### config.mk
export PLATFORM = ihp-sg13g2
export DESIGN_NAME = spike_count_accumulator
export DESIGN_NICKNAME = d
export VERILOG_FILES = /design/src/rtl/spike_count_accumulator.sv
export SDC_FILE = /design/constraint.sdc
export NUM_CORES = 1
export LEC_CHECK = 0
export BUFFER_PORTS_ARGS = -buffer_cell sg13g2_buf_4
export CAP_MARGIN = 20
export CORE_MARGIN = 17
export CORE_UTILIZATION = 50
export CTS_CLUSTER_SIZE = 7
export DETAILED_ROUTE_END_ITERATION = 12
export GPL_TIMING_DRIVEN = 0
export PLACE_DENSITY = 0.72
export SKIP_CTS_REPAIR_TIMING = 1
export SLEW_MARGIN = 10
export SYNTH_ARGS = -nofsm -noshare
export SYNTH_HDL_FRONTEND = slang
export SYNTH_SLANG_ARGS = --single-unit
### constraint.sdc
create_clock -name clk -period 4.6 [get_ports clk]
set_input_delay 0.92 -clock clk [delete_from_list [all_inputs] [get_ports clk]]
set_output_delay 0.92 -clock clk [all_outputs]
set_load 0.02 [all_outputs]
### src/rtl/spike_count_accumulator.sv
// spike_count_accumulator: per-step population spike counter feeding the muscle model.
// Stage 1 registers the popcount of the spike vector. Stage 2 adds it into a
// saturating window accumulator and, on a step, latches the window total.
//
// Ports:
//   clk            rising-edge system clock
//   reset          synchronous active-high reset
//   i_spike_vec    NN-bit spike vector, one bit per neuron
//   i_spike_valid  qualifies i_spike_vec (0 = no spikes this cycle)
//   i_step         last cycle of the current window
//   o_spike_cnt    count of last completed window, zero-extended, held
//   o_cnt_valid    one-cycle pulse when o_spike_cnt updates
//   o_sat          last completed window saturated
//   o_window_idx   completed windows since reset (wraps)
module spike_count_accumulator #(
    parameter int NN    = 32,
    parameter int CNT_W = 32
) (
    input  logic          clk,
    input  logic          reset,
    input  logic [NN-1:0] i_spike_vec,
    input  logic          i_spike_valid,
    input  logic          i_step,
    output logic [31:0]   o_spike_cnt,
    output logic          o_cnt_valid,
    output logic          o_sat,
    output logic [31:0]   o_window_idx
);

    localparam int PC_W = $clog2(NN + 1);

    logic [PC_W-1:0]  w_pc;
    logic [PC_W-1:0]  w_pc_in;
    logic [CNT_W:0]   w_sum;
    logic             w_ovf;
    logic [CNT_W-1:0] w_sat_sum;
    logic             w_sat_hit;

    logic [PC_W-1:0]  r_pc;
    logic             r_step;
    logic [CNT_W-1:0] r_acc;
    logic             r_acc_sat;
    logic [CNT_W-1:0] r_cnt;
    logic             r_cnt_valid;
    logic             r_sat;
    logic [31:0]      r_idx;

    always_comb begin
        w_pc = '0;
        for (int i = 0; i < NN; i++) begin
            w_pc = w_pc + PC_W'(i_spike_vec[i]);
        end
    end

    assign w_pc_in = i_spike_valid ? w_pc : '0;

    // One extra bit on the sum exposes overflow of the CNT_W accumulator.
    assign w_sum     = {1'b0, r_acc} + (CNT_W + 1)'(r_pc);
    assign w_ovf     = w_sum[CNT_W];
    assign w_sat_sum = w_ovf ? {CNT_W{1'b1}} : w_sum[CNT_W-1:0];
    // Saturation is sticky for the rest of the window.
    assign w_sat_hit = w_ovf | r_acc_sat;

    always_ff @(posedge clk) begin
        if (reset) begin
            r_pc        <= '0;
            r_step      <= 1'b0;
            r_acc       <= '0;
            r_acc_sat   <= 1'b0;
            r_cnt       <= '0;
            r_cnt_valid <= 1'b0;
            r_sat       <= 1'b0;
            r_idx       <= '0;
        end else begin
            r_pc   <= w_pc_in;
            r_step <= i_step;
            if (r_step) begin
                // Closing cycle's spikes join the window being reported.
                r_cnt       <= w_sat_sum;
                r_sat       <= w_sat_hit;
                r_cnt_valid <= 1'b1;
                r_idx       <= r_idx + 32'd1;
                r_acc       <= '0;
                r_acc_sat   <= 1'b0;
            end else begin
                r_acc       <= w_sat_sum;
                r_acc_sat   <= w_sat_hit;
                r_cnt_valid <= 1'b0;
            end
        end
    end

    assign o_spike_cnt  = 32'(r_cnt);
    assign o_cnt_valid  = r_cnt_valid;
    assign o_sat        = r_sat;
    assign o_window_idx = r_idx;

endmodule
# ---- Word-level counts from Yosys, hierarchy flattened
# Cells that the tools add are included.
dict set report word_totals {
  reg_bits 106
  latchBits 0
  ram_bits 0
  romBits 0
  output_inout_bits 66
  memories 0
}
dict set report op_classes {
  add_sub_neg 33
  multipliers 0
  div_mod_pow 0
  order_cmp 0
  eq_ne 0
  shift 0
  mux 2
  bitwise 2
  reduce_logical 2
}
# op n
set ops {}
lappend ops {{$add A6 B1 Y6} 26}
lappend ops {{$add A32 B6 Y33} 1}
lappend ops {{$add A32 B1 Y32 const B} 1}
lappend ops {{$mux W32} 1}
lappend ops {{$add A5 B1 Y6} 1}
lappend ops {{$add A4 B1 Y5} 1}
lappend ops {{$add A3 B1 Y4} 1}
lappend ops {{$reduce_or A2 Y1} 2}
lappend ops {{$add A2 B1 Y3} 1}
lappend ops {{$add A1 B1 Y2} 1}
lappend ops {{$mux W1} 1}
lappend ops {{$not A1 Y1} 1}
lappend ops {{$or A1 B1 Y1} 1}

# ---- Logic depth before layout (Yosys ltp)
# Gate-level depths: netlist (run 1).
dict set report depth {
  word_depth 31
  depth_mapped 17
  depth_no_buf 14
}

# ---- Worst setup path before layout (run 1)
# No wires, ideal clock.
dict set report synth_path {
  path_kind {input -> register}
  from {in i_spike_vec[7]}
  to {reg r_pc[4]}
  t_arrival_ps 3012
  required_time_ps 4482
  path_slack_ps 1469
  path_stages 15
  path_buffers 1
  cell_sequence {xnor2_1 -> xnor2_1 -> xnor2_1 -> xor2_1 -> xor2_1 -> nand2_1 -> mux2_1 -> nor4_2 -> xnor2_1 -> buf_16 -> nor3_1 -> or4_1 -> o21ai_1 -> nand2_2 -> mux2_1}
}
dict set report synth_via {
  elab_chain_cells 25
}
# item line_no
set synth_rtl {}
lappend synth_rtl {{start: declaration} 21} ;# input logic [NN-1:0] i_spike_vec,
lappend synth_rtl {{$add A6 B1 Y6 (25 in a row)} 51} ;# w_pc = w_pc + PC_W'(i_spike_vec[i]);
lappend synth_rtl {{end signal: assignment} 75} ;# r_pc <= w_pc_in;
lappend synth_rtl {{end: declaration} 39} ;# logic [PC_W-1:0] r_pc;
# Every way passes these cells.
# A chain may end at the register's enable or synchronous reset.

# ---- Worst setup path in the final report (run 1)
# Ends and elaborated chain as after synthesis.

==> run metrics, run 1 <==
status=finished, violations left; failing checks=max-fanout violations; Crit Path Class=in -> reg; fin crit period=3.448 ns; R2R depth=19; flop2flop setup slack=around 1.5 ns; Inst Count DP=around 950; Final Cell Area=14,410 µm²; WHS Path Cells=2; Min Hold Slack=around 0.32 ns; CTS tree=done; max_slew headroom=0.8770; Crit path largest cell delay=roughly 0.24 ns; # IOs=102; DP Area=around 14,000 µm²; Detailed Route Iter0 Violations=about 240; r2r startpoint=r_acc[0]$_SDFF_PP0_; GP Congestion=0.5480; mux contribution to synthesized area=0.007968; combinational family with the most area after synthesis=simple AND/OR/NAND/NOR gates; chip height=between 150 and 200 µm; area grow syn2layout=26.57%; NumNets Final=approximately 1,000; Starting Density=0.5140; Slew @ Worst Pin=approximately 0.31 ns; drt total wl=between 20,000 and 25,000 µm; number of global-route vias before repair=5,363; crit start category=primary input; core area=approximately 22,000 µm²; Final Hold Fails=0; Max Fclk=around 290 MHz; TritonRoute pass-1 iters=4; total clock sinks=around 110; RSZ-0062 raised after global routing=false; CP Capture Type=flop; setup_tns=0 ns; Yosys reg bits=106; worst skew pair latency=around 0.3 ns; Final Skew=roughly 0.0085 ns; Unique masters post-synth=35; FP Rows=39; hold path startpoint=r_acc_sat$_SDFF_PP0_; clock-pin transition on the worst setup and hold timing paths=~0.030 ns; post-synthesis cell area=11,390 µm²; power per cell area=198.0 nW/µm²; DR WL/cell=21.19 µm; reg2reg end=o_spike_cnt[25]$_SDFFE_PP0P_; Compound-Gate Fraction of Synth Area=0.1171; yosys warns=1; I/O Buffers=90; DRC Markers=0; share of cells above drive strength 1=0.1281; Syn Inst Count=a little over 700; WHS Endpoint=r_acc_sat$_SDFF_PP0_; Critical Path RT=about 4.8 ns; Final Cycle Share=0.7496; max-slew violations=0; crit-path cells=buf_4 -> xnor2_1 -> xnor2_1 -> xnor2_1 -> xor2_1 -> xor2_1 -> nand2_1 -> mux2_1 -> nor4_2 -> xnor2_1 -> buf_16 -> buf_1 -> or3_1 -> nand4_1 -> o21ai_1 -> nand2_2 -> mux2_1; first-pass GRT wire length=32,880 µm; deepest clock path buffer count=2; Setup Viol. Count Final=0; crit path max fanout=8; XOR/XNOR Fraction of Synth Area=0.1402; Simple-Gate Fraction of Synth Area=0.2339; Root Driver=buf_8; CP most frequent cell=xnor2_1; hold crit path type=reg -> reg; leak pwr=571.8 nW; TritonCTS Buffers=17; Arrival @ worst endpoint=3.63 ns; via count=~5,300; antenna-violating nets left=0; GR Util All Layers=0.08149; Die Footprint=between 30,000 and 40,000 µm²; Post-Layout Cell Count=about 970; post-DR vias/cell=5.492; Primary FF master, synth=dfrbpq_1; syn_area_per_cell=between 15 and 20 µm²; initial antenna violation count=0; max-fanout violation count=1; Slowest cell on crit path=xnor2_1; maxcap violations=0; register area share after synthesis=0.4561; htree depth=4; Die X=approximately 180 µm; grt ovf=0; Peak VDD IR=a little under 9 mV; well tap count=0; largest net degree at the start of global routing=17; Finished Core Util=0.6506; number of diodes=0; HPWL after DPL=16,720 µm
[worst max-delay path by stage]
| stage | to | start | slack (ns) |
|---|---|---|---|
| 2_1_floorplan | r_pc[4]$_SDFF_PP0_ | i_spike_vec[7] | 1.47 |
| 3_3_place_gp | r_pc[4]$_SDFF_PP0_ | i_spike_vec[7] | 1.15 |
| 3_5_place_dp | r_pc[3]$_SDFF_PP0_ | i_spike_vec[7] | 0.86 |
| 4_1_cts | r_pc[4]$_SDFF_PP0_ | i_spike_vec[7] | 1.16 |
| 5_1_grt | r_pc[3]$_SDFF_PP0_ | i_spike_vec[7] | 0.92 |
| 6_report | r_pc[4]$_SDFF_PP0_ | i_spike_vec[7] | 1.15 |
[Yosys cell counts, types with 2 or more instances]
master | instances | share of area
a22oi_1 | 5 | 0.0048
xor2_1 | 22 | 0.028
buf_2 | 6 | 0.0048
nand4_1 | 15 | 0.014
and4_1 | 8 | 0.010
nor4_2 | 2 | 0.0038
a21o_1 | 12 | 0.013
buf_1 | 32 | 0.020
nor2_1 | 118 | 0.075
a21oi_1 | 62 | 0.049
nor2b_1 | 12 | 0.0096
dfrbpq_1 | 106 | 0.46
nand2b_1 | 6 | 0.0048
nor4_1 | 3 | 0.0029
buf_8 | 3 | 0.0062
xnor2_1 | 88 | 0.11
inv_1 | 18 | 0.0086
and3_1 | 14 | 0.016
mux2_1 | 5 | 0.0080
or2_1 | 17 | 0.014
o21ai_1 | 59 | 0.047
and2_1 | 24 | 0.019
nand3_1 | 26 | 0.021
a221oi_1 | 2 | 0.0025
nand2_1 | 36 | 0.023
or4_1 | 2 | 0.0025
nor3_1 | 15 | 0.012
[metal layers]
layer,track usage,wire length [µm],up-vias
Metal4,0.0005238,418,2
Metal3,0.1240,8523,103
Metal2,0.2110,11560,2307
Metal5,0,10,-
Metal1,-,-,2904
[cell type report]
cell class              instances  area [µm²]
plain buffers                  42       402.8
clock buffers                  17       749.3
clock inverters                 6       32.66
fillers                      1118        7738
inverters                      18       97.98
multi-input cells             559        5685
flip-flops and latches        106        5193
tie cells                     106       769.3
repair buffers                114        1481
[state kept, by name, summed over array words and instances, names as in the netlist]
name	cells
r_step	1
r_acc_sat	1
o_spike_cnt	32
o_window_idx	32
o_cnt_valid	1
o_sat	1
r_acc	32
r_pc	6
[critical path, delay by kind of cell]
family | cells | cell delay, ns
XOR/XNOR | 6 | 1.18
multiplexers | 2 | 0.29
AO/OA/AOI/OAI | 1 | 0.20
buffers and inverters | 3 | 0.33
AND/OR/NAND/NOR | 5 | 0.68
[placed cells by master, fill, tap and decap left out, types with 2 or more instances in the layout]
cell type and count:
a221oi_1 2, buf_4 90, inv_1 24, nor4_1 3
and3_1 14, o21ai_1 59, and4_1 8, nand2b_1 6
a21o_1 12, dfrbpq_1 106, or2_1 17, nor2_1 118
or4_1 2, nand4_1 15, and2_1 24, xor2_1 22
mux2_1 5, xnor2_1 88, nand2_1 36, a21oi_1 62
nand3_1 26, buf_2 6, nor3_1 15, buf_16 17
tiehi 106, a22oi_1 5, nor2b_1 12, buf_1 56
buf_8 4, nor4_2 2
[cells by family after synthesis]
family          Yosys count
simple gates            304
other cells               1
buf+inv                  60
mux                       5
compound gates          140
xor+xnor                110
flops                   106
[where the power goes]
group	total [W]	switching [W]	internal, W
clock	0.000784	0.000259	0.000524
combinational	0.000749	0.000392	0.000357
sequential	0.00132	0.0000183	0.00130
[through the flow]
| step | setup slack [ns] | total power, W |
|---|---|---|
| finish | 1.152 | 0.002853 |
| global route | 0.9209 | 0.002984 |
| CTS | 1.156 | 0.002866 |
| detailed placement | 0.8570 | 0.002076 |
| global placement | 1.149 | 0.002040 |
| floorplan | 1.469 | 0.001933 |
No activity file was read; power rests on OpenSTA's default activity.
==> inputs of run 2 (changes only) <==
==> constraint.sdc (replaced) <==
create_clock -name clk -period 3.4 [get_ports clk]
set_input_delay 0.68 -clock clk [delete_from_list [all_inputs] [get_ports clk]]
set_output_delay 0.68 -clock clk [all_outputs]
set_load 0.02 [all_outputs]
==> run metrics, run 2 (synthesis results as in run 1) <==
share of cells above drive strength 1=0.1278; largest net degree at the start of global routing=17; max-fanout violation count=1; TritonCTS Buffers=17; CP most frequent cell=xnor2_1; GR Util All Layers=0.08149; # fillers=around 1,100; Root Driver=buf_8; TritonRoute pass-1 iters=4; area grow syn2layout=26.69%; total clock sinks=106; crit path max fanout=8; Final Skew=a little over 0.008 ns; CP delay by family, top=XOR/XNOR gates; Power Total=0.003864 W; Setup Viol. Count Final=0; worst skew pair latency=around 0.3 ns; R2R depth=19; grt ovf=0; flop2flop setup slack=around 0.32 ns; GP Congestion=about 0.55; number of global-route vias before repair=5,363; failing checks=max-fanout violations; Min Hold Slack=0.3208 ns; Slew @ Worst Pin=approximately 0.31 ns; CP Capture Type=flop; I/O Buffers=90; Slowest cell on crit path=xor2_1; NumNets Final=roughly 1,000; Final Hold Fails=0; number of diodes=0; Crit path largest cell delay=~0.22 ns; crit-path cells=buf_4 -> xnor2_1 -> xnor2_1 -> xnor2_1 -> xor2_1 -> xor2_1 -> nand2_1 -> mux2_1 -> nor4_2 -> xnor2_1 -> buf_16 -> buf_1 -> or3_1 -> nand4_1 -> o21ai_1 -> nand2_2 -> mux2_1; Final Cell Area=~14,000 µm²; Arrival @ worst endpoint=~3.3 ns; post-DR vias/cell=about 5.5; core area=approximately 22,000 µm²; most common cell after layout, fill and taps aside=nor2_1; Die Footprint=34,190 µm²; RSZ-0062 raised after global routing=false; via count=between 5,000 and 6,000; Bufs and invs on worst path=3; Peak VDD IR=~12 mV; reg2reg end=o_spike_cnt[25]$_SDFFE_PP0P_; chip height=between 150 and 200 µm; clock-pin transition on the worst setup and hold timing paths=~0.03 ns; HPWL after DPL=between 15,000 and 20,000 µm; Max Fclk=approximately 320 MHz; WHS Endpoint=r_acc_sat$_SDFF_PP0_; htree depth=4; Detailed Route Iter0 Violations=250; power per cell area=about 270 nW/µm²; status=finished, violations left; FP Rows=39; CTS tree=done; max-slew violations=0; Starting Density=0.5140; max_slew headroom=0.8770; first-pass GRT wire length=between 30,000 and 40,000 µm; well tap count=0; WHS Path Cells=2; fin crit period=3.157 ns; drt total wl=20,520 µm; crit start category=primary input; DP Area=approximately 14,000 µm²; # IOs=between 100 and 150; initial antenna violation count=0; maxcap violations=0; Critical Path RT=between 3 and 4 ns; hold path startpoint=r_acc_sat$_SDFF_PP0_; hold crit path type=reg -> reg; Die X=184.9 µm; deepest clock path buffer count=2; leak pwr=~570 nW; Finished Core Util=0.6513; DR WL/cell=between 20 and 25 µm; Crit Path Class=in -> reg; most frequent cells in the layout=nor2_1 (118), dfrbpq_1 (106), tiehi (106); antenna-violating nets left=0; DRC Markers=0; Final Cycle Share=0.9286; r2r startpoint=r_acc[0]$_SDFF_PP0_
-- run 2: metal layers --
metal,wire length (µm),vias up,track usage
Metal1,-,2909,-
Metal2,11520,2321,0.2110
Metal3,8535,98,0.1240
Metal4,449,2,0.0005238
Metal5,10,-,0
-- run 2: worst reg2reg max path: cells and delay by family, from the launching register on --
family,cells,stage delay (ns)
buffers and inverters,5,0.78
AOI/OAI and AO/OA,6,0.83
DFF,1,0.21
and+or+nand+nor,8,1.13
-- run 2: metrics by stage --
stage	cells	setup WS (ns)	setup TNS (ns)
2_1_floorplan	831	0.5095	0
3_3_place_gp	921	0.1894	0
3_5_place_dp	945	-0.1030	-0.2056
4_1_cts	968	0.1956	0
5_1_grt	970	0.01218	0
6_report	970	0.2429	0
-- run 2: how the worst max path moves through the flow --
stage	from	cells after the start	slack (ns)	to
6_report	i_spike_vec[7]	17	0.24	r_pc[4]$_SDFF_PP0_
5_1_grt	i_spike_vec[7]	17	0.01	r_pc[3]$_SDFF_PP0_
4_1_cts	i_spike_vec[7]	17	0.20	r_pc[4]$_SDFF_PP0_
3_5_place_dp	i_spike_vec[7]	17	-0.10	r_pc[3]$_SDFF_PP0_
3_3_place_gp	i_spike_vec[7]	16	0.19	r_pc[4]$_SDFF_PP0_
2_1_floorplan	i_spike_vec[7]	15	0.51	r_pc[4]$_SDFF_PP0_
-- run 2: area by class of cell --
cell class	instances	area (µm²)	area share
multi-input combinational	559	5685	0.3941
sequential	106	5193	0.3600
inverter	18	97.98	0.006792
tie	106	769.3	0.05333
buffer	42	402.8	0.02792
clock buffer	17	749.3	0.05195
clock inverter	6	32.66	0.002264
timing repair buffer	116	1495	0.1036
-- run 2: power breakdown --
part	total [W]	switching (W)	internal, W
Combinational	0.00102	0.000532	0.000485
Clock	0.00106	0.000351	0.000709
Sequential	0.00179	0.0000247	0.00176
==> inputs of run 3 (changes only) <==
--- a/config.mk
+++ b/config.mk
@@ -5,14 +5,14 @@
 export SDC_FILE = /design/constraint.sdc
 export NUM_CORES = 1
 export LEC_CHECK = 0
-export BUFFER_PORTS_ARGS = -buffer_cell sg13g2_buf_4
 export CAP_MARGIN = 20
 export CORE_MARGIN = 17
 export CORE_UTILIZATION = 50
 export CTS_CLUSTER_SIZE = 7
 export DETAILED_ROUTE_END_ITERATION = 12
+export DONT_BUFFER_PORTS = 1
 export GPL_TIMING_DRIVEN = 0
-export PLACE_DENSITY = 0.72
+export PLACE_DENSITY = 0.67
 export SKIP_CTS_REPAIR_TIMING = 1
 export SLEW_MARGIN = 10
 export SYNTH_ARGS = -nofsm -noshare
==> run metrics, run 3 (synthesis results as in run 1) <==
status=finished, violations left; failing checks=max-fanout violations; Min Hold Slack=roughly 0.32 ns; first-pass GRT wire length=approximately 32,000 µm; grt ovf=0; Clock power frac=0.278; initial antenna violation count=0; fin crit period=between 3 and 4 ns; via count=roughly 5,000; TritonCTS Buffers=17; Setup Viol. Count Final=0; largest net degree at the start of global routing=17; DP Area=about 12,000 µm²; WHS Endpoint=r_acc_sat$_SDFF_PP0_; Die Footprint=34,190 µm²; NumNets Final=between 900 and 1,000; HPWL after DPL=approximately 16,000 µm; max-slew violations=0; I/O Buffers=0; Max Fclk=around 320 MHz; Root Driver=buf_8; RSZ-0062 raised after global routing=false; number of diodes=0; number of global-route vias before repair=5,029; worst skew pair latency=slightly above 0.3 ns; CP most frequent cell=xnor2_1; DR WL/cell=around 23 µm; hold path startpoint=r_acc_sat$_SDFF_PP0_; GR Util All Layers=0.07924; Crit path largest cell delay=~0.23 ns; R2R depth=19; crit path max fanout=8; deepest clock path buffer count=2; Metal4 wire len=slightly above 500 µm; GP Congestion=between 0.5 and 0.6; wl on Metal2=approximately 11,000 µm; max_slew headroom=0.8678; Crit Path Class=in -> reg; sequential share of power=0.471; Die X=184.9 µm; htree depth=4; crit start category=primary input; flop2flop setup slack=around 0.36 ns; well tap count=0; clock-pin transition on the worst setup and hold timing paths=0.03 ns; Final Cycle Share=0.9125; CTS tree=done; Final Cell Area=~13,000 µm²; reg2reg end=o_spike_cnt[24]$_SDFFE_PP0P_; most frequent cells in the layout=nor2_1 (118), dfrbpq_1 (106), tiehi (106); WHS Path Cells=2; leak pwr=about 630 nW; setup_tns=0 ns; FP Rows=39; Slew @ Worst Pin=between 0.3 and 0.4 ns; Setup crit start=i_spike_vec[7]; drt total wl=about 20,000 µm; DRC Markers=0; CP Capture Type=flop; antenna-violating nets left=0; area grow syn2layout=15.09%; post-DR vias/cell=around 5.7; switch share=0.2357; TritonRoute pass-1 iters=4; Metal3 wire length=roughly 8300 µm; power per cell area=between 200 and 300 nW/µm²; final setup margin=~0.3 ns; Detailed Route Iter0 Violations=between 200 and 250; P_sw=roughly 0.0009 W; core area=between 20,000 and 25,000 µm²; Peak VDD IR=between 6 and 7 mV; Arrival @ worst endpoint=approximately 3.3 ns; Final Hold Fails=0; combinational power share=0.250; Internal=between 0.002 and 0.003 W; Slowest cell on crit path=nor4_1; maxcap violations=0; Starting Density=0.5140; max-fanout violation count=1; total clock sinks=approximately 110; # IOs=102; share of cells above drive strength 1=0.03872; most common cell after layout, fill and taps aside=nor2_1; worst slack at placement=0.02138 ns; Critical Path RT=between 3 and 4 ns; r2r startpoint=r_acc[0]$_SDFF_PP0_; crit-path cells=xnor2_1 -> mux2_1 -> buf_1 -> o21ai_1 -> nand3_1 -> nor4_1 -> xnor2_1 -> xor2_1 -> xor2_1 -> xnor2_1 -> buf_16 -> buf_1 -> or3_1 -> nand4_1 -> o21ai_1 -> nand2_2 -> mux2_1; Final Skew=between 0.01 and 0.015 ns; chip height=184.9 µm; hold crit path type=reg -> reg
==> run 3: worst max-delay path by stage <==
stage | end
final | r_pc[4]$_SDFF_PP0_
after global routing | o_spike_cnt[24]$_SDFFE_PP0P_
after CTS | r_pc[4]$_SDFF_PP0_
after detailed placement | r_pc[4]$_SDFF_PP0_
after global placement | r_pc[4]$_SDFF_PP0_
after floorplan | r_pc[4]$_SDFF_PP0_
==> run 3: per-stage QoR <==
step / total power [W] / utilization / std cells
after floorplan: 0.002616 / - / 831
after global placement: 0.002718 / 0.5485 / 831
after detailed placement: 0.002763 / 0.5563 / 855
after CTS: 0.003838 / 0.5916 / 878
after global routing: 0.004002 / 0.5916 / 878
final: 0.003823 / 0.5916 / 878
==> run 3: worst max-delay path, delay by kind of cell <==
| family | cells | cell delay [ns] |
|---|---|---|
| AO/OA/AOI/OAI | 2 | 0.27 |
| buffers and inverters | 3 | 0.40 |
| XOR/XNOR | 5 | 0.85 |
| AND/OR/NAND/NOR | 5 | 0.75 |
| multiplexers | 2 | 0.34 |
==> run 3: cell type report <==
cell class | instances | area, µm²
flip-flops and latches | 106 | 5193
plain buffers | 42 | 402.8
repair buffers | 24 | 174.2
tie cells | 106 | 769.3
inverters | 18 | 97.98
clock buffers | 17 | 749.3
fillers | 1167 | 9045
clock inverters | 6 | 32.66
multi-input cells | 559 | 5685
==> run 3: metal layers <==
layer,global-route usage,part of all wire
Metal5,0,0.00030
Metal4,0.002488,0.026
Metal3,0.1209,0.42
Metal2,0.2027,0.55
==> run 3: power by group through the flow <==
stage	clock network, W	registers [W]	logic, W
after floorplan	0	0.00181	0.000808
after global placement	0	0.00182	0.000902
after detailed placement	0	0.00182	0.000945
after CTS	0.00109	0.00180	0.000950
after global routing	0.00113	0.00180	0.00107
final	0.00106	0.00180	0.000957
